--- src/rtl/fifo_uart_pkg.sv ---
// Shared constants and FSM state encoding for the FIFO-fed UART transmitter.
package fifo_uart_pkg;

   localparam int unsigned DefClksPerBit = 868;  // 100 MHz / 115200 baud
   localparam int unsigned DefDataW      = 8;

   typedef enum logic [2:0] {
      StIdle   = 3'd0,
      StPop    = 3'd1,
      StWait   = 3'd2,
      StStart  = 3'd3,
      StData   = 3'd4,
      StParity = 3'd5,
      StStop   = 3'd6
   } state_e;

endpackage

--- src/rtl/fifo_uart_tx_if.sv ---
// FIFO read port plus serial-side status, bundled for the UART drain stage.
interface fifo_uart_tx_if
   import fifo_uart_pkg::*;
#(
   parameter int unsigned DATA_W = DefDataW
);
   logic              fifo_empty;
   logic [DATA_W-1:0] fifo_data;
   logic              fifo_rd_en;
   logic              tx;
   logic              busy;
   logic              tx_done;

   // Transmitter side: consumes the FIFO read port and drives the serial line.
   modport master (
      input  fifo_empty,
      input  fifo_data,
      output fifo_rd_en,
      output tx,
      output busy,
      output tx_done
   );

   // Environment side: FIFO and whoever watches the serial line.
   modport slave (
      output fifo_empty,
      output fifo_data,
      input  fifo_rd_en,
      input  tx,
      input  busy,
      input  tx_done
   );
endinterface

--- src/rtl/uart_baud_cnt.sv ---
// Free-running bit-period counter with synchronous clear; tick marks the last cycle of a bit.
module uart_baud_cnt
   import fifo_uart_pkg::*;
#(
   parameter int unsigned CLKS_PER_BIT = DefClksPerBit
) (
   input  logic                            clk,
   input  logic                            rst_n,
   input  logic                            clr,
   output logic [$clog2(CLKS_PER_BIT)-1:0] cnt,
   output logic                            tick
);
   localparam int unsigned      CntW = $clog2(CLKS_PER_BIT);
   localparam logic [CntW-1:0]  Last = CntW'(CLKS_PER_BIT - 1);

   logic [CntW-1:0] cnt_q;

   assign cnt  = cnt_q;
   assign tick = (cnt_q == Last);

   // Count 0..CLKS_PER_BIT-1, wrap on tick, hold at zero while cleared.
   always_ff @(posedge clk or negedge rst_n) begin
      if (!rst_n) begin
         cnt_q <= '0;
      end else if (clr || tick) begin
         cnt_q <= '0;
      end else begin
         cnt_q <= cnt_q + CntW'(1);
      end
   end

endmodule

--- src/rtl/fifo_uart_tx.sv ---
// Drains a sync FIFO one byte at a time and sends each as a UART frame
// (start, DATA_W bits LSB first, optional even parity, stop).
// Define UART_TX_PARITY_EN to insert the even-parity bit (11-bit frame).
module fifo_uart_tx
   import fifo_uart_pkg::*;
#(
   parameter int unsigned CLKS_PER_BIT = DefClksPerBit,
   parameter int unsigned DATA_W       = DefDataW
) (
   input  logic           clk,
   input  logic           rst_n,
   fifo_uart_tx_if.master bus
);
   localparam int unsigned     CntW    = $clog2(CLKS_PER_BIT);
   localparam int unsigned     BitW    = $clog2(DATA_W);
   // tx_done is registered, so it is launched one cycle before the final stop cycle.
   localparam logic [CntW-1:0] DoneCnt = CntW'(CLKS_PER_BIT - 2);
   localparam logic [BitW-1:0] LastBit = BitW'(DATA_W - 1);

   state_e            state_q, state_d;
   logic [DATA_W-1:0] shreg_q, shreg_d;
   logic [BitW-1:0]   bit_cnt_q, bit_cnt_d;
   logic [CntW-1:0]   baud_cnt;
   logic              baud_tick;
   logic              baud_clr;
   logic              rd_en_q, rd_en_d;
   logic              tx_q, tx_d;
   logic              busy_q, busy_d;
   logic              tx_done_q, tx_done_d;
`ifdef UART_TX_PARITY_EN
   logic              parity_q, parity_d;
`endif

   // Bit timing only runs while a frame is on the wire.
   assign baud_clr = (state_q == StIdle) || (state_q == StPop) || (state_q == StWait);

   uart_baud_cnt #(
      .CLKS_PER_BIT (CLKS_PER_BIT)
   ) u_baud_cnt (
      .clk   (clk),
      .rst_n (rst_n),
      .clr   (baud_clr),
      .cnt   (baud_cnt),
      .tick  (baud_tick)
   );

   // State register.
   always_ff @(posedge clk or negedge rst_n) begin
      if (!rst_n) begin
         state_q <= StIdle;
      end else begin
         state_q <= state_d;
      end
   end

   // Next-state logic; fifo_empty only matters in IDLE and on the final stop cycle.
   always_comb begin
      state_d = state_q;
      case (state_q)
         StIdle:  if (!bus.fifo_empty) state_d = StPop;
         StPop:   state_d = StWait;
         StWait:  state_d = StStart;
         StStart: if (baud_tick) state_d = StData;
         StData: begin
            if (baud_tick && (bit_cnt_q == LastBit)) begin
`ifdef UART_TX_PARITY_EN
               state_d = StParity;
`else
               state_d = StStop;
`endif
            end
         end
`ifdef UART_TX_PARITY_EN
         StParity: if (baud_tick) state_d = StStop;
`endif
         StStop:  if (baud_tick) state_d = bus.fifo_empty ? StIdle : StPop;
         default: state_d = StIdle;
      endcase
   end

   // Shift register / bit counter next state: load in WAIT, shift on each data bit boundary.
   always_comb begin
      shreg_d   = shreg_q;
      bit_cnt_d = bit_cnt_q;
`ifdef UART_TX_PARITY_EN
      parity_d  = parity_q;
`endif
      if (state_q == StWait) begin
         shreg_d   = bus.fifo_data;
         bit_cnt_d = '0;
`ifdef UART_TX_PARITY_EN
         parity_d  = ^bus.fifo_data;
`endif
      end else if ((state_q == StData) && baud_tick) begin
         shreg_d   = shreg_q >> 1;
         bit_cnt_d = (bit_cnt_q == LastBit) ? '0 : bit_cnt_q + BitW'(1);
      end
   end

   // Datapath registers.
   always_ff @(posedge clk or negedge rst_n) begin
      if (!rst_n) begin
         shreg_q   <= '0;
         bit_cnt_q <= '0;
`ifdef UART_TX_PARITY_EN
         parity_q  <= 1'b0;
`endif
      end else begin
         shreg_q   <= shreg_d;
         bit_cnt_q <= bit_cnt_d;
`ifdef UART_TX_PARITY_EN
         parity_q  <= parity_d;
`endif
      end
   end

   // Output decode from the upcoming state so every output can be a flop.
   always_comb begin
      rd_en_d   = (state_d == StPop);
      busy_d    = (state_d != StIdle);
      tx_done_d = (state_q == StStop) && (baud_cnt == DoneCnt);
      case (state_d)
         StStart:  tx_d = 1'b0;
         StData:   tx_d = shreg_d[0];
`ifdef UART_TX_PARITY_EN
         StParity: tx_d = parity_d;
`endif
         default:  tx_d = 1'b1;
      endcase
   end

   // Output registers; tx idles high and snaps high on reset.
   always_ff @(posedge clk or negedge rst_n) begin
      if (!rst_n) begin
         rd_en_q   <= 1'b0;
         tx_q      <= 1'b1;
         busy_q    <= 1'b0;
         tx_done_q <= 1'b0;
      end else begin
         rd_en_q   <= rd_en_d;
         tx_q      <= tx_d;
         busy_q    <= busy_d;
         tx_done_q <= tx_done_d;
      end
   end

   assign bus.fifo_rd_en = rd_en_q;
   assign bus.tx         = tx_q;
   assign bus.busy       = busy_q;
   assign bus.tx_done    = tx_done_q;

endmodule

--- src/flat_wrapper.sv ---
// flat-port wrapper written by rule: the top's interface ports become plain ports
module fifo_uart_tx_flat import fifo_uart_pkg::*;
#(
   parameter int unsigned CLKS_PER_BIT = DefClksPerBit,
   parameter int unsigned DATA_W       = DefDataW
)
  (clk, rst_n, bus_fifo_empty, bus_fifo_data, bus_fifo_rd_en, bus_tx, bus_busy, bus_tx_done);
  fifo_uart_tx_if #(.DATA_W(DATA_W)) bus_i ();
  input  logic clk;
  input  logic rst_n;
  input wire logic [$bits(bus_i.fifo_empty)-1:0] bus_fifo_empty;
  input wire logic [$bits(bus_i.fifo_data)-1:0] bus_fifo_data;
  output wire logic [$bits(bus_i.fifo_rd_en)-1:0] bus_fifo_rd_en;
  output wire logic [$bits(bus_i.tx)-1:0] bus_tx;
  output wire logic [$bits(bus_i.busy)-1:0] bus_busy;
  output wire logic [$bits(bus_i.tx_done)-1:0] bus_tx_done;
  assign bus_i.fifo_empty = bus_fifo_empty;
  assign bus_i.fifo_data = bus_fifo_data;
  assign bus_fifo_rd_en = bus_i.fifo_rd_en;
  assign bus_tx = bus_i.tx;
  assign bus_busy = bus_i.busy;
  assign bus_tx_done = bus_i.tx_done;
  fifo_uart_tx #(.CLKS_PER_BIT(CLKS_PER_BIT), .DATA_W(DATA_W)) u_core (.clk(clk), .rst_n(rst_n), .bus(bus_i));
endmodule
--- config.mk ---
export PLATFORM = asap7
export DESIGN_NAME = fifo_uart_tx_flat
export DESIGN_NICKNAME = d
export VERILOG_FILES = /design/src/rtl/fifo_uart_pkg.sv /design/src/rtl/fifo_uart_tx_if.sv /design/src/rtl/uart_baud_cnt.sv /design/src/rtl/fifo_uart_tx.sv /design/src/flat_wrapper.sv
export SDC_FILE = /design/constraint.sdc
export NUM_CORES = 1
export LEC_CHECK = 0
export BUFFER_PORTS_ARGS = -buffer_cell BUFx4_ASAP7_75t_R
export CORE_ASPECT_RATIO = 1.25
export CORE_UTILIZATION = 53
export CORNER = TC
export DETAILED_ROUTE_END_ITERATION = 10
export GPL_TIMING_DRIVEN = 0
export PLACE_DENSITY = 0.85
export REMOVE_ABC_BUFFERS = 1
export SETUP_SLACK_MARGIN = 15.0
export SYNTH_ARGS = -nofsm -noshare
export SYNTH_HDL_FRONTEND = slang
export SYNTH_HIERARCHICAL = 1
export SYNTH_MINIMUM_KEEP_SIZE = 0
export SYNTH_SLANG_ARGS = --single-unit
export TNS_END_PERCENT = 10
--- constraint.sdc ---
# times in ps, capacitances in fF
create_clock -name clk -period 350 [get_ports clk]
set_input_delay 70 -clock clk [delete_from_list [all_inputs] [get_ports clk]]
set_output_delay 70 -clock clk [all_outputs]
set_load 3 [all_outputs]
# [After elaboration in Yosys (flattened, before gate mapping)]
# Cells that the tools add are included.
[totals] reg_bits=28 input_bits=11
[op_classes] n_addsub=2 eq_ne=11 mux=13 reduce_logical=9
[ops] op="3-bit 2-to-1 mux" n=7
[ops] op="10-bit equality test (second input constant)" n=2
[ops] op="3-bit case mux with 6 select lines" n=1
[ops] op="8-bit 2-to-1 mux" n=2
[ops] op="3-bit equality test (second input constant)" n=4
[ops] op="10-bit by 1-bit adder with 10-bit output (second input constant)" n=1
[ops] op="10-bit 2-to-1 mux" n=1
[ops] op="3-bit by 2-bit equality test with 1-bit output (second input constant)" n=3
[ops] op="3-bit by 1-bit equality test with 1-bit output (second input constant)" n=2
[ops] op="3-bit by 1-bit adder with 3-bit output (second input constant)" n=1
[ops] op="1-bit logical AND" n=3
[ops] op="3-bit logical NOT" n=1
[ops] op="1-bit logical OR" n=3
[ops] op="3-bit nonzero test" n=1
[ops] op="1-bit case mux with 2 select lines" n=1
[ops] op="2-bit nonzero test" n=1
[ops] op="1-bit 2-to-1 mux" n=1

# [Logic depth before layout (Yosys ltp)]
# Gate-level depths: netlist of run 1.
[logic_depth] depth_word=6 depth_mapped=9 depth_no_buf=9

# [Modules after synthesis]
# The synthesis of run 1 kept the hierarchy.
[by_module_without_submodules] module="fifo_uart_tx" instances=1 cells_per_inst=96 area_each_um2=13.851
[by_module_without_submodules] module="uart_baud_cnt" instances=1 cells_per_inst=52 area_each_um2=7.407

# [Worst setup path after synthesis of run 1]
# No wires, ideal clock.
[synth_path] path_kind="reg-to-reg" startpoint="register u_core.u_baud_cnt.cnt_q[0], in the netlist u_core/u_baud_cnt/cnt[0]" endpoint="register u_core.tx_q, in the netlist u_core/bus.tx" t_arrival_ps=351.0 slack_ps=-19.5 path_stages_with_launch=10 cell_sequence="DFFASRHQNx1 OR4x1 OR3x1 NOR2x1 INVx1 OR4x1 OR3x2 OA211x2 AOI22x1 OR4x2"
[synth_between] elab_chain_len=6 word_cells_on_any_way=12 classes_between="3 x eq/ne; 7 x mux; 2 x reduce/logical"
[synth_lines] element="start: declaration" line="uart_baud_cnt.sv:16" source="logic [CntW-1:0] cnt_q;"
[synth_lines] element="start signal: assignment" line="uart_baud_cnt.sv:28" source="cnt_q <= cnt_q + CntW'(1);"
[synth_lines] element="10-bit equality test *" line="uart_baud_cnt.sv:19" source="assign tick = (cnt_q == Last);"
[synth_lines] element="via u_core.baud_tick" line="fifo_uart_tx.sv:24" source="logic baud_tick;"
[synth_lines] element="1-bit logical AND" line="fifo_uart_tx.sv:65" source="if (baud_tick && (bit_cnt_q == LastBit)) begin"
[synth_lines] element="3-bit 2-to-1 mux" line="fifo_uart_tx.sv:65"
[synth_lines] element="3-bit case mux with 6 select lines" line="fifo_uart_tx.sv:59" source="case (state_q)"
[synth_lines] element="3-bit equality test or 3-bit by 2-bit equality test with 1-bit output (tied branches)" line="fifo_uart_tx.sv:122" source="case (state_d)"
[synth_lines] element="1-bit case mux with 2 select lines *" line="fifo_uart_tx.sv:122"
[synth_lines] element="via u_core.tx_d" line="fifo_uart_tx.sv:27" source="logic tx_q, tx_d;"
[synth_lines] element="end signal: assignment" line="fifo_uart_tx.sv:141" source="tx_q <= tx_d;"
[synth_lines] element="end: declaration" line="fifo_uart_tx.sv:27"
# The timed path passes the listed nets; every way through them passes the cells marked *. The select of a mux whose other input is x is not followed.
# A chain may end at the register's enable or synchronous reset.

# [Worst setup path in the final report of run 1]
[layout_path] startpoint="register u_core.u_baud_cnt.cnt_q[6], in the netlist u_core/u_baud_cnt/cnt[6]" endpoint="register u_core.tx_q, in the netlist u_core/bus.tx"
# Same word-level chain as after synthesis.

==> run_summary.xml, run 1 <==
<?xml version="1.0" encoding="UTF-8"?>
<metrics>
  <group name="setup_path">
    <metric name="worst-setup-path-type" unit="">reg -&gt; reg</metric>
    <metric name="critical_path.startpoint" unit="">u_core/u_baud_cnt/cnt[6]</metric>
    <metric name="cpMaxStageDelayCell" unit="">DFFASRHQNx1</metric>
    <metric name="critPathArrivalTime" unit="ps">383</metric>
    <metric name="critical_path.reg2reg.endpoint" unit="">u_core/bus.tx</metric>
    <metric name="crit_path_cell_trace" unit="">OR4x1 -&gt; OR3x1 -&gt; NOR2x2 -&gt; INVx2 -&gt; OR4x1 -&gt; OR3x2 -&gt; OA211x2 -&gt; AOI22x1 -&gt; OR4x2</metric>
    <metric name="setup.reg_to_reg.worst_slack" unit="ps">4</metric>
    <metric name="rr_worst_depth" unit="">9</metric>
    <metric name="end_kind" unit="">flip-flop</metric>
    <metric name="crit_path_max_fanout" unit="">4</metric>
    <metric name="worstSetupEndpoint" unit="">u_core/bus.tx</metric>
    <metric name="timing.critical_path.depth" unit="">9</metric>
    <metric name="required_time_at_the_worst_slack_endpoint" unit="ps">387</metric>
    <metric name="cp_slowest_stage_delay" unit="ps">71</metric>
    <metric name="critical_path.reg2reg.startpoint" unit="">u_core/u_baud_cnt/cnt[6]</metric>
    <metric name="timing.critical_path.buf_inv" unit="">1</metric>
    <metric name="critPathTopFamily" unit="">simple AND/OR/NAND/NOR gates</metric>
    <metric name="critical-path-top-cell-by-count" unit="">OR4x1</metric>
    <metric name="timing.critical_path.from_type" unit="">flip-flop</metric>
  </group>
  <group name="synthesis">
    <metric name="synthAdderAreaFrac" unit="%">0</metric>
    <metric name="yosys.area_share.xor_xnor" unit="%">3.84</metric>
    <metric name="ys_async_sr_fraction" unit="%">100</metric>
    <metric name="warnings_synthesis" unit="">34</metric>
    <metric name="ys_dominant_reg_cell" unit="">DFFASRHQNx1</metric>
    <metric name="synth_compound_area_share" unit="%">14.2</metric>
    <metric name="synthCells" unit="">148</metric>
    <metric name="syn-cell-area" unit="um^2">21.3</metric>
    <metric name="synth.ff_latch_count" unit="">28</metric>
    <metric name="post_synth.cell_area_avg" unit="um^2">0.144</metric>
    <metric name="synth_simple_gate_area_share" unit="%">23.5</metric>
    <metric name="synth_comb_area_leader" unit="">simple AND/OR/NAND/NOR gates</metric>
    <metric name="synth.yosys.seq_area_share" unit="%">49.9</metric>
    <metric name="synth.distinct_cells" unit="">32</metric>
  </group>
  <group name="timing">
    <metric name="grt_setup_unrepaired" unit="">true</metric>
    <metric name="max_freq" unit="MHz">2890</metric>
    <metric name="final_total_negative_setup_slack" unit="ps">0</metric>
    <metric name="timing.final.max_slew_violations" unit="">0</metric>
    <metric name="final-setup-viol-count" unit="">0</metric>
    <metric name="tightestPinTransition" unit="ps">93.7</metric>
    <metric name="timing.final.crit_share" unit="%">98.9</metric>
    <metric name="period_needed" unit="ps">346</metric>
    <metric name="worst_slew_slack_as_a_fraction_of_its_limit" unit="%">70.7</metric>
    <metric name="fin_skew" unit="ps">5.62</metric>
    <metric name="final-hold-violation-count" unit="">0</metric>
  </group>
  <group name="grt">
    <metric name="grt_pass1_wl" unit="um">625</metric>
    <metric name="groute.usage.overall" unit="%">7.06</metric>
    <metric name="overflow" unit="">0</metric>
    <metric name="first_global_vias" unit="">1409</metric>
    <metric name="grt_max_degree" unit="">29</metric>
  </group>
  <group name="clock_network">
    <metric name="clock_root_buffer_master" unit="">BUFx2</metric>
    <metric name="clock_latency" unit="ps">52</metric>
    <metric name="ctsHoldBuffers" unit="">0</metric>
    <metric name="cts_max_level" unit="">1</metric>
    <metric name="cts_tree" unit="">built</metric>
    <metric name="cts_sinks" unit="">28</metric>
    <metric name="cts_made_buffers" unit="">3</metric>
    <metric name="maximum_clock_insertion_buffer_count" unit="">2</metric>
    <metric name="clk_pin_slew" unit="ps">48</metric>
  </group>
  <group name="routing">
    <metric name="dr.first_iter.drc_count" unit="">20</metric>
    <metric name="route.m4.wl" unit="um">25</metric>
    <metric name="via_per_inst" unit="">5.81</metric>
    <metric name="route.antenna.remaining_nets" unit="">0</metric>
    <metric name="dr_total_vias" unit="">1441</metric>
    <metric name="drcViolationCount" unit="">0</metric>
    <metric name="drtPass1Iterations" unit="">3</metric>
    <metric name="routedWlPerCell" unit="um">1.49</metric>
    <metric name="postRouteWirelength" unit="um">369</metric>
    <metric name="routedLengthm2" unit="um">116</metric>
    <metric name="route.top_layer_used" unit="">M5</metric>
    <metric name="m3_wirelength" unit="um">212</metric>
  </group>
  <group name="floorplanning">
    <metric name="fp-row-count" unit="">25</metric>
    <metric name="die-width" unit="um">7.66</metric>
    <metric name="die_area" unit="um^2">69.6</metric>
    <metric name="chipHeight" unit="um">9.08</metric>
    <metric name="initial_utilization" unit="%">56.1</metric>
    <metric name="core" unit="um^2">37.9</metric>
    <metric name="total_i_o_pin_count" unit="">15</metric>
  </group>
  <group name="status">
    <metric name="run_status" unit="">completed</metric>
  </group>
  <group name="power">
    <metric name="worst_ir_drop_on_vdd" unit="mV">4.86</metric>
    <metric name="p_leak" unit="uW">0.0200</metric>
    <metric name="power_per_cell_area" unit="nW/um^2">10000</metric>
  </group>
  <group name="placement">
    <metric name="port-buffer-count" unit="">14</metric>
    <metric name="dp.cells" unit="">234</metric>
    <metric name="place.gp.congestion" unit="">0.488</metric>
    <metric name="place_hpwl" unit="um">272</metric>
  </group>
  <group name="flow_run">
    <metric name="maxCapViolCount" unit="">0</metric>
  </group>
  <group name="finish">
    <metric name="layout_common_cells" unit="">INVx1, DFFASRHQNx1, TIEHIx1, BUFx4</metric>
    <metric name="flow.area_growth_from_synthesis" unit="%">23.7</metric>
    <metric name="count_of_non_filler_cells_in_the_finished_layout" unit="">248</metric>
    <metric name="nets" unit="">210</metric>
    <metric name="num_antenna_cells" unit="">0</metric>
    <metric name="drive_above_1_share" unit="%">29.8</metric>
  </group>
  <group name="hold_path">
    <metric name="hp-class" unit="">in -&gt; async</metric>
  </group>
</metrics>
==> repair_timing <==
item,4_1_cts,5_1_grt
pin swaps,7,6
resized for setup,3,2
cloned,0,0
setup buffers,9,1
endpoints found under the setup margin,12,9
==> final cells by class <==
class | count | area (um^2)
Sequential cell | 28 | 10.6
Inverter | 30 | 1.37
Clock inverter | 1 | 0.0729
Clock buffer | 3 | 0.219
Tie cell | 28 | 1.22
Fill cell | 183 | 11.6
Multi-Input combinational cell | 84 | 8.98
Timing Repair Buffer | 24 | 2.36
Tap cell | 50 | 1.46
==> power by group <==
group | leakage, uW | internal (uW) | total [uW] | switching, uW
clock network | 0.000281 | 10.2 | 38.3 | 28.1
logic | 0.0152 | 53.0 | 98.5 | 45.4
registers | 0.00452 | 108 | 127 | 18.2
total | 0.0200 | 172 | 263 | 91.7
==> stage by stage <==
stage                     instance area (um^2)  setup slack (ps)  hold WS [ps]  utilization, %  total power (uW)
final                                     26.3              4.01          20.1            69.4               263
after detailed placement                  24.9             -44.2          66.0            65.7               217
after global placement                    24.9             -40.4          66.2            65.7               214
after global routing                      26.3             -3.38          17.8            69.4               272
after CTS                                 26.1              5.17          20.6            68.8               262
after floorplan                           22.0             -21.8          43.3               -               203
==> Yosys cell counts, types with 2 or more instances <==
| library cell | instances | area share (%) |
|---|---|---|
| OR2x2 | 3 | 1.2 |
| AO221x1 | 6 | 4.1 |
| XOR2x2 | 2 | 1.5 |
| OAI21x1 | 4 | 2.2 |
| AND4x1 | 2 | 0.96 |
| NOR2x1 | 10 | 4.1 |
| TIEHIx1 | 2 | 0.41 |
| AND3x1 | 10 | 4.1 |
| BUFx2 | 2 | 0.69 |
| NAND2x1 | 4 | 1.6 |
| OR3x1 | 5 | 2.1 |
| OA211x2 | 4 | 2.2 |
| INVx1 | 29 | 6.0 |
| XNOR2x2 | 2 | 1.5 |
| DFFASRHQNx1 | 28 | 50 |
| AO21x1 | 5 | 2.1 |
| OA21x2 | 2 | 0.96 |
| AND2x2 | 10 | 4.1 |
| OR4x1 | 5 | 2.4 |
==> cells by family (layout without fill, tap and decap cells) <==
| logic type | Yosys count | after routing |
|---|---|---|
| simple gates | 54 | 54 |
| other cells | 2 | 28 |
| compound gates | 25 | 25 |
| flops | 28 | 28 |
| xor+xnor | 5 | 5 |
| buf+inv | 34 | 58 |
==> flip-flops by register name, summed over array words and instances (netlist names) <==
name and flops:
u_core/bus.fifo_rd_en 1, u_core/bus.tx 1, u_core/u_baud_cnt/cnt 10, u_core/shreg_q 8, u_core/bus.busy 1, u_core/bus.tx_done 1
u_core/state_q 3, u_core/bit_cnt_q 3
==> worst min-delay path by stage <==
stage,from,slack (ps),depth (start not counted),to
finish,rst_n,20,1,u_core/bus.busy
global route,rst_n,18,1,u_core/bus.busy
CTS,rst_n,21,1,u_core/bus.busy
detailed placement,u_core/bit_cnt_q[2],66,1,u_core/state_q[1]
global placement,u_core/bit_cnt_q[2],66,1,u_core/state_q[1]
floorplan,rst_n,43,0,u_core/bus.tx
==> layer usage <==
| layer | vias up | global-route usage, % |
|---|---|---|
| M5 | 0 | 2.54 |
| M2 | 792 | 13.7 |
| M6 | 0 | 0 |
| M3 | 77 | 16.3 |
| M7 | - | 0 |
| M4 | 13 | 1.43 |
| M1 | 559 | - |
Power figures use the tool's default switching activity.
==> run 2, diff against run 1 <==
--- a/config.mk
+++ b/config.mk
@@ -7,11 +7,12 @@
 export LEC_CHECK = 0
 export BUFFER_PORTS_ARGS = -buffer_cell BUFx4_ASAP7_75t_R
 export CORE_ASPECT_RATIO = 1.25
-export CORE_UTILIZATION = 53
+export CORE_UTILIZATION = 58
 export CORNER = TC
+export CTS_CLUSTER_DIAMETER = 25
 export DETAILED_ROUTE_END_ITERATION = 10
 export GPL_TIMING_DRIVEN = 0
-export PLACE_DENSITY = 0.85
+export PLACE_DENSITY = 0.88
 export REMOVE_ABC_BUFFERS = 1
 export SETUP_SLACK_MARGIN = 15.0
 export SYNTH_ARGS = -nofsm -noshare
==> constraint.sdc (replaced) <==
# times in ps, capacitances in fF
create_clock -name clk -period 390 [get_ports clk]
set_input_delay 78 -clock clk [delete_from_list [all_inputs] [get_ports clk]]
set_output_delay 78 -clock clk [all_outputs]
set_load 3 [all_outputs]
==> run 2 against run 1 <==
  * Combinational power fell by 11%
  * Global-route usage fell by 0.25 points
  * Via count rose by 0.62%
  * Sequential cell count did not move
  * Largest cell class unchanged
  * Core utilization rose by 5.2 points
  * Die area fell by 6.6%
==> run_summary.xml, run 2 (synthesis gave the netlist of run 1 again) <==
<?xml version="1.0" encoding="UTF-8"?>
<metrics>
  <group name="floorplanning">
    <metric name="total_i_o_pin_count" unit="">15</metric>
    <metric name="die_area" unit="um^2">65.0</metric>
    <metric name="initial_utilization" unit="%">61.4</metric>
    <metric name="die-width" unit="um">7.41</metric>
    <metric name="core" unit="um^2">34.6</metric>
    <metric name="chipHeight" unit="um">8.77</metric>
    <metric name="fp-row-count" unit="">24</metric>
  </group>
  <group name="power">
    <metric name="pwr-share-seq" unit="%">46.9</metric>
    <metric name="power_switching" unit="uW">81.5</metric>
    <metric name="power.share.switching" unit="%">33.6</metric>
    <metric name="intPower" unit="uW">161</metric>
    <metric name="logic_gate_share_of_total_power" unit="%">36.2</metric>
    <metric name="power_per_cell_area" unit="nW/um^2">9400</metric>
    <metric name="share_of_total_power_in_the_clock_network" unit="%">16.9</metric>
    <metric name="worst_ir_drop_on_vdd" unit="mV">4.11</metric>
    <metric name="p_leak" unit="uW">0.0188</metric>
  </group>
  <group name="finish">
    <metric name="nets" unit="">206</metric>
    <metric name="drive_above_1_share" unit="%">27.8</metric>
    <metric name="post-route-cell-area" unit="um^2">25.8</metric>
    <metric name="largest_reg_flops" unit="">10</metric>
    <metric name="layout_common_cells" unit="">INVx1, DFFASRHQNx1, TIEHIx1, BUFx4</metric>
    <metric name="count_of_non_filler_cells_in_the_finished_layout" unit="">242</metric>
    <metric name="flow.area_growth_from_synthesis" unit="%">21.5</metric>
    <metric name="num_antenna_cells" unit="">0</metric>
    <metric name="fillerInstances" unit="">175</metric>
    <metric name="layout.core_utilization" unit="%">74.6</metric>
  </group>
  <group name="hold_path">
    <metric name="hp-class" unit="">in -&gt; async</metric>
  </group>
  <group name="timing">
    <metric name="worst_slew_slack_as_a_fraction_of_its_limit" unit="%">71.1</metric>
    <metric name="timing.final.max_slew_violations" unit="">0</metric>
    <metric name="final_total_negative_setup_slack" unit="ps">0</metric>
    <metric name="max_freq" unit="MHz">2740</metric>
    <metric name="grt_setup_unrepaired" unit="">false</metric>
    <metric name="tightestPinTransition" unit="ps">92.4</metric>
    <metric name="final-setup-viol-count" unit="">0</metric>
    <metric name="timing.final.crit_share" unit="%">93.5</metric>
    <metric name="period_needed" unit="ps">365</metric>
    <metric name="fin_skew" unit="ps">5.71</metric>
    <metric name="final-hold-violation-count" unit="">0</metric>
    <metric name="hold_ws" unit="ps">29.8</metric>
  </group>
  <group name="clock_network">
    <metric name="clock_latency" unit="ps">52</metric>
    <metric name="cts_tree" unit="">built</metric>
    <metric name="ctsHoldBuffers" unit="">0</metric>
    <metric name="cts_made_buffers" unit="">3</metric>
    <metric name="cts_max_level" unit="">1</metric>
    <metric name="cts_sinks" unit="">28</metric>
    <metric name="clk_pin_slew" unit="ps">46</metric>
    <metric name="maximum_clock_insertion_buffer_count" unit="">2</metric>
    <metric name="clock_root_buffer_master" unit="">BUFx2</metric>
  </group>
  <group name="placement">
    <metric name="place_hpwl" unit="um">268</metric>
    <metric name="port-buffer-count" unit="">14</metric>
    <metric name="post_placement_cell_area" unit="um^2">24.8</metric>
    <metric name="dp.cells" unit="">232</metric>
    <metric name="place.gp.congestion" unit="">0.483</metric>
  </group>
  <group name="setup_path">
    <metric name="required_time_at_the_worst_slack_endpoint" unit="ps">427</metric>
    <metric name="critPathTopFamily" unit="">simple AND/OR/NAND/NOR gates</metric>
    <metric name="timing.critical_path.buf_inv" unit="">1</metric>
    <metric name="crit_path_cell_trace" unit="">OR4x1 -&gt; OR3x1 -&gt; NOR2x2 -&gt; INVx2 -&gt; OR4x1 -&gt; OR3x2 -&gt; OA211x2 -&gt; AOI22x1 -&gt; OR4x2</metric>
    <metric name="critPathArrivalTime" unit="ps">401</metric>
    <metric name="worst-setup-path-type" unit="">reg -&gt; reg</metric>
    <metric name="end_kind" unit="">flip-flop</metric>
    <metric name="critical-path-top-cell-by-count" unit="">OR4x1</metric>
    <metric name="cpMaxStageDelayCell" unit="">DFFASRHQNx1</metric>
    <metric name="timing.critical_path.from_type" unit="">flip-flop</metric>
    <metric name="crit_path_max_fanout" unit="">4</metric>
    <metric name="cp_slowest_stage_delay" unit="ps">71</metric>
  </group>
  <group name="routing">
    <metric name="routedWlPerCell" unit="um">1.49</metric>
    <metric name="postRouteWirelength" unit="um">361</metric>
    <metric name="dr_total_vias" unit="">1450</metric>
    <metric name="route.antenna.remaining_nets" unit="">0</metric>
    <metric name="routedLengthm2" unit="um">117</metric>
    <metric name="drtPass1Iterations" unit="">3</metric>
    <metric name="dr.first_iter.drc_count" unit="">47</metric>
    <metric name="via_per_inst" unit="">5.99</metric>
    <metric name="drcViolationCount" unit="">0</metric>
    <metric name="m3_wirelength" unit="um">202</metric>
    <metric name="route.m4.wl" unit="um">19</metric>
  </group>
  <group name="status">
    <metric name="run_status" unit="">completed</metric>
  </group>
  <group name="flow_run">
    <metric name="maxCapViolCount" unit="">0</metric>
  </group>
  <group name="grt">
    <metric name="grt_max_degree" unit="">29</metric>
    <metric name="overflow" unit="">0</metric>
    <metric name="groute.usage.overall" unit="%">6.81</metric>
    <metric name="first_global_vias" unit="">1377</metric>
    <metric name="grt_pass1_wl" unit="um">591</metric>
  </group>
</metrics>
[run 2: power groups by stage]
| stage | clock (uW) | sequential, uW | combinational [uW] |
|---|---|---|---|
| finish | 40.9 | 114 | 88.0 |
| global route | 43.3 | 115 | 91.3 |
| CTS | 41.1 | 114 | 87.5 |
| detailed placement | 0 | 121 | 74.6 |
| global placement | 0 | 120 | 72.4 |
| floorplan | 0 | 118 | 64.6 |
[run 2: worst paths after layout]
| check | from | to | slack, ps | depth (start not counted) |
|---|---|---|---|---|
| max in group asynchronous | rst_n | u_core/bus.tx | 319 | 1 |
| min reg2reg | u_core/bit_cnt_q[2] | u_core/state_q[1] | 64 | 1 |
| min in group clk | bus_fifo_data[0] | u_core/shreg_q[0] | 47 | 2 |
| max reg2reg | u_core/u_baud_cnt/cnt[5] | u_core/bus.tx | 25 | 9 |
| max | u_core/u_baud_cnt/cnt[5] | u_core/bus.tx | 25 | 9 |
| min | rst_n | u_core/bus.fifo_rd_en | 30 | 1 |
[run 2: per-layer routing]
| layer | track usage [%] | share of wire [%] |
|---|---|---|
| M2 | 13.8 | 32 |
| M3 | 14.7 | 56 |
| M4 | 1.11 | 5.3 |
| M5 | 3.46 | 6.1 |
| M6 | 0 | 0 |
| M7 | 0 | 0 |
[run 2: worst register-to-register path, delay by kind of cell, from the launching register on]
family / cells / stage delay [ps]
DFF: 1 / 71
and+or+nand+nor: 6 / 213
buffers and inverters: 1 / 15
AOI/OAI and AO/OA: 2 / 52
[run 2: layout make-up]
cell class / instances / area, um^2 / area share, %
Timing Repair Buffer: 20 / 1.95 / 7.56
Clock buffer: 4 / 0.394 / 1.52
Sequential cell: 28 / 10.6 / 41.1
Tie cell: 28 / 1.22 / 4.74
Inverter: 30 / 1.37 / 5.30
Multi-Input combinational cell: 84 / 8.88 / 34.4
Tap cell: 48 / 1.40 / 5.42
[run 2: repair_timing]
| item | CTS | global route |
|---|---|---|
| gates resized for setup | 2 | 0 |
| setup buffers | 4 | 2 |
| pin swaps | 0 | 1 |
| setup endpoints to repair | 2 | 1 |
[run 2: metrics by stage]
| step | power, uW | setup WS [ps] |
|---|---|---|
| global route | 250 | 14.0 |
| CTS | 242 | 21.5 |
| global placement | 193 | 0.581 |
| finish | 243 | 25.2 |
| floorplan | 183 | 18.2 |
| detailed placement | 196 | -4.53 |
==> run 3, diff against run 2 <==
--- a/config.mk
+++ b/config.mk
@@ -17,7 +17,5 @@
 export SETUP_SLACK_MARGIN = 15.0
 export SYNTH_ARGS = -nofsm -noshare
 export SYNTH_HDL_FRONTEND = slang
-export SYNTH_HIERARCHICAL = 1
-export SYNTH_MINIMUM_KEEP_SIZE = 0
 export SYNTH_SLANG_ARGS = --single-unit
 export TNS_END_PERCENT = 10
==> run 3 against run 2 <==
  * Register-to-register slack gained 21 ps
  * Clock skew decreased by 0.18 ps
  * Sequential power shrank 46%
  * First-iteration DRC count fell by 34%
  * Synthesized area decreased by 2.4%
  * Routed wire length shrank 11%
  * Setup slack improved by 21 ps
  * Final area decreased by 4.7%
  * Global-route usage down 0.31 points
  * Sequential cell count stayed put
  * Clock-buffer cell count decreased by 1
==> run_summary.xml, run 3 <==
<?xml version="1.0" encoding="UTF-8"?>
<metrics>
  <group name="setup_path">
    <metric name="crit_path_max_fanout" unit="">6</metric>
    <metric name="setup.reg_to_reg.worst_slack" unit="ps">47</metric>
    <metric name="critical_path.startpoint" unit="">u_core.u_baud_cnt.cnt[0]</metric>
    <metric name="worst-setup-path-type" unit="">reg -&gt; reg</metric>
    <metric name="critical_path.reg2reg.endpoint" unit="">u_core.bit_cnt_q[2]</metric>
    <metric name="end_kind" unit="">flip-flop</metric>
    <metric name="worstSetupEndpoint" unit="">u_core.bit_cnt_q[2]</metric>
    <metric name="required_time_at_the_worst_slack_endpoint" unit="ps">430</metric>
    <metric name="timing.critical_path.from_type" unit="">flip-flop</metric>
    <metric name="critPathArrivalTime" unit="ps">383</metric>
    <metric name="critical_path.reg2reg.startpoint" unit="">u_core.u_baud_cnt.cnt[0]</metric>
    <metric name="rr_worst_depth" unit="">6</metric>
  </group>
  <group name="floorplanning">
    <metric name="initial_utilization" unit="%">60.5</metric>
    <metric name="chipHeight" unit="um">8.69</metric>
    <metric name="core" unit="um^2">34.3</metric>
    <metric name="fp-row-count" unit="">24</metric>
    <metric name="die-width" unit="um">7.35</metric>
    <metric name="die_area" unit="um^2">63.8</metric>
    <metric name="total_i_o_pin_count" unit="">15</metric>
  </group>
  <group name="synthesis">
    <metric name="synth.ff_latch_count" unit="">28</metric>
    <metric name="syn-cell-area" unit="um^2">20.7</metric>
    <metric name="ys_dominant_reg_cell" unit="">DFFASRHQNx1</metric>
    <metric name="post_synth.cell_area_avg" unit="um^2">0.150</metric>
    <metric name="ys_async_sr_fraction" unit="%">100</metric>
    <metric name="cell_accounting_for_the_most_synthesized_area" unit="">DFFASRHQNx1</metric>
    <metric name="post_synth_main_area_contributors" unit="">DFFASRHQNx1, AO22x1, NAND2x1</metric>
    <metric name="synth_top_cells_by_count" unit="">DFFASRHQNx1, INVx1, NAND2x1</metric>
    <metric name="synth_top_cell_area_share" unit="%">51.2</metric>
    <metric name="yosys.cell_count.top_type" unit="">DFFASRHQNx1</metric>
    <metric name="warnings_synthesis" unit="">1</metric>
    <metric name="synth.distinct_cells" unit="">28</metric>
    <metric name="synth.yosys.seq_area_share" unit="%">51.2</metric>
    <metric name="synthCells" unit="">138</metric>
  </group>
  <group name="clock_network">
    <metric name="cts.repair_timing.setup_buffer_count" unit="">0</metric>
    <metric name="clock_latency" unit="ps">50</metric>
    <metric name="cts_made_buffers" unit="">3</metric>
    <metric name="cts_resized" unit="">0</metric>
    <metric name="maximum_clock_insertion_buffer_count" unit="">2</metric>
    <metric name="clock_root_buffer_master" unit="">BUFx2</metric>
    <metric name="cts_sinks" unit="">28</metric>
    <metric name="clk_pin_slew" unit="ps">43</metric>
    <metric name="ctsHoldBuffers" unit="">0</metric>
    <metric name="cts_tree" unit="">built</metric>
    <metric name="cts_max_level" unit="">1</metric>
  </group>
  <group name="power">
    <metric name="report.power.total" unit="uW">100</metric>
    <metric name="p_leak" unit="uW">0.0183</metric>
    <metric name="power_per_cell_area" unit="nW/um^2">4080</metric>
    <metric name="worst_ir_drop_on_vdd" unit="mV">2.42</metric>
  </group>
  <group name="timing">
    <metric name="timing.final.crit_share" unit="%">88.0</metric>
    <metric name="tightestPinTransition" unit="ps">70.4</metric>
    <metric name="final_total_negative_setup_slack" unit="ps">0</metric>
    <metric name="final-hold-violation-count" unit="">0</metric>
    <metric name="final-setup-viol-count" unit="">0</metric>
    <metric name="max_freq" unit="MHz">2910</metric>
    <metric name="period_needed" unit="ps">343</metric>
    <metric name="hold_ws" unit="ps">30.3</metric>
    <metric name="timing.final.max_slew_violations" unit="">0</metric>
    <metric name="worst_slew_slack_as_a_fraction_of_its_limit" unit="%">78.0</metric>
    <metric name="grt_setup_unrepaired" unit="">false</metric>
    <metric name="fin_skew" unit="ps">5.53</metric>
  </group>
  <group name="grt">
    <metric name="grt_pass1_wl" unit="um">540</metric>
    <metric name="groute.usage.overall" unit="%">6.50</metric>
    <metric name="grt_max_degree" unit="">29</metric>
    <metric name="overflow" unit="">0</metric>
    <metric name="first_global_vias" unit="">1260</metric>
  </group>
  <group name="routing">
    <metric name="drcViolationCount" unit="">0</metric>
    <metric name="postRouteWirelength" unit="um">323</metric>
    <metric name="via_per_inst" unit="">5.88</metric>
    <metric name="dr_total_vias" unit="">1334</metric>
    <metric name="route.antenna.remaining_nets" unit="">0</metric>
    <metric name="routedWlPerCell" unit="um">1.42</metric>
    <metric name="drtPass1Iterations" unit="">3</metric>
    <metric name="dr.first_iter.drc_count" unit="">31</metric>
  </group>
  <group name="placement">
    <metric name="place.gp.congestion" unit="">0.485</metric>
    <metric name="dp.cells" unit="">224</metric>
    <metric name="port-buffer-count" unit="">14</metric>
    <metric name="place_hpwl" unit="um">246</metric>
  </group>
  <group name="finish">
    <metric name="drive_above_1_share" unit="%">25.1</metric>
    <metric name="num_antenna_cells" unit="">0</metric>
    <metric name="flow.area_growth_from_synthesis" unit="%">18.6</metric>
    <metric name="nets" unit="">192</metric>
    <metric name="count_of_non_filler_cells_in_the_finished_layout" unit="">227</metric>
    <metric name="layout_common_cells" unit="">DFFASRHQNx1, TIEHIx1, INVx1, BUFx4, NAND2x1</metric>
    <metric name="largest_reg_flops" unit="">10</metric>
  </group>
  <group name="status">
    <metric name="run_status" unit="">completed</metric>
  </group>
  <group name="flow_run">
    <metric name="maxCapViolCount" unit="">0</metric>
  </group>
  <group name="hold_path">
    <metric name="hp-class" unit="">in -&gt; async</metric>
  </group>
</metrics>
run 3: cell types whose count changed after synthesis, sizes merged, moves of 3 or more:
cell / previous run / this run
AO21: 6 / 11
AO22: 0 / 8
AO221: 6 / 0
INV: 30 / 20
NAND2: 4 / 12
NOR2: 10 / 4
OA211: 4 / 1
OR3: 6 / 10
run 3: logic make-up (layout without fill, tap and decap cells):
logic type / Yosys count / count (layout) / synth area share (%)
simple gates: 56 / 56 / 25.7
flops: 28 / 28 / 51.2
compound gates: 25 / 25 / 12.9
buf+inv: 23 / 37 / 6.11
xor+xnor: 5 / 5 / 3.87
other cells: 1 / 28 / 0.211
run 3: layout make-up:
cell class                      count  area [um^2]
Tie cell                           28         1.22
Multi-Input combinational cell     86         8.82
Fill cell                         178         9.68
Sequential cell                    28         10.6
Clock buffer                        3        0.219
Tap cell                           48         1.40
Timing Repair Buffer               14         1.43
Inverter                           20        0.904
run 3: routing by layer:
metal	wire [um]	vias to the layer above	global-route usage [%]
M6	0	0	0
M2	110	746	14.3
M5	14	0	2.52
M1	-	515	-
M4	21	12	1.22
M7	0	-	0
M3	177	61	13.6
run 3: worst max-delay path, cell delays in order (launching register included):
cell	delay (ps)
DFFASRHQNx1	87
OR2x6	39
OR5x1	62
OR3x1	48
OR3x1	39
XOR2x2	37
AND2x4	18
run 3: how the worst min path moves through the flow:
stage	endpoint	cells after the start	slack [ps]	start
finish	u_core.bus.fifo_rd_en	1	30	rst_n
global route	u_core.bus.busy	1	28	rst_n
CTS	u_core.bus.fifo_rd_en	1	31	rst_n
detailed placement	u_core.shreg_q[2]	2	70	u_core.shreg_q[2]
global placement	u_core.shreg_q[3]	2	69	u_core.shreg_q[3]
floorplan	u_core.bus.tx	0	51	rst_n
run 3: metrics by stage:
| step | area [um^2] | worst slack [ps] | util (%) |
|---|---|---|---|
| after floorplan | 21.6 | 65.8 | - |
| after global placement | 24.4 | 55.7 | 71.1 |
| after detailed placement | 24.4 | 52.7 | 71.1 |
| after CTS | 24.6 | 48.1 | 71.8 |
| after global routing | 24.6 | 39.4 | 71.8 |
| final | 24.6 | 46.6 | 71.8 |
run 3: where the power goes:
| group | leakage (uW) | internal, uW | total (uW) | switching [uW] |
|---|---|---|---|---|
| clock | 0.000205 | 8.11 | 30.9 | 22.8 |
| combinational | 0.0133 | 3.58 | 8.51 | 4.91 |
| sequential | 0.00484 | 60.6 | 61.1 | 0.450 |
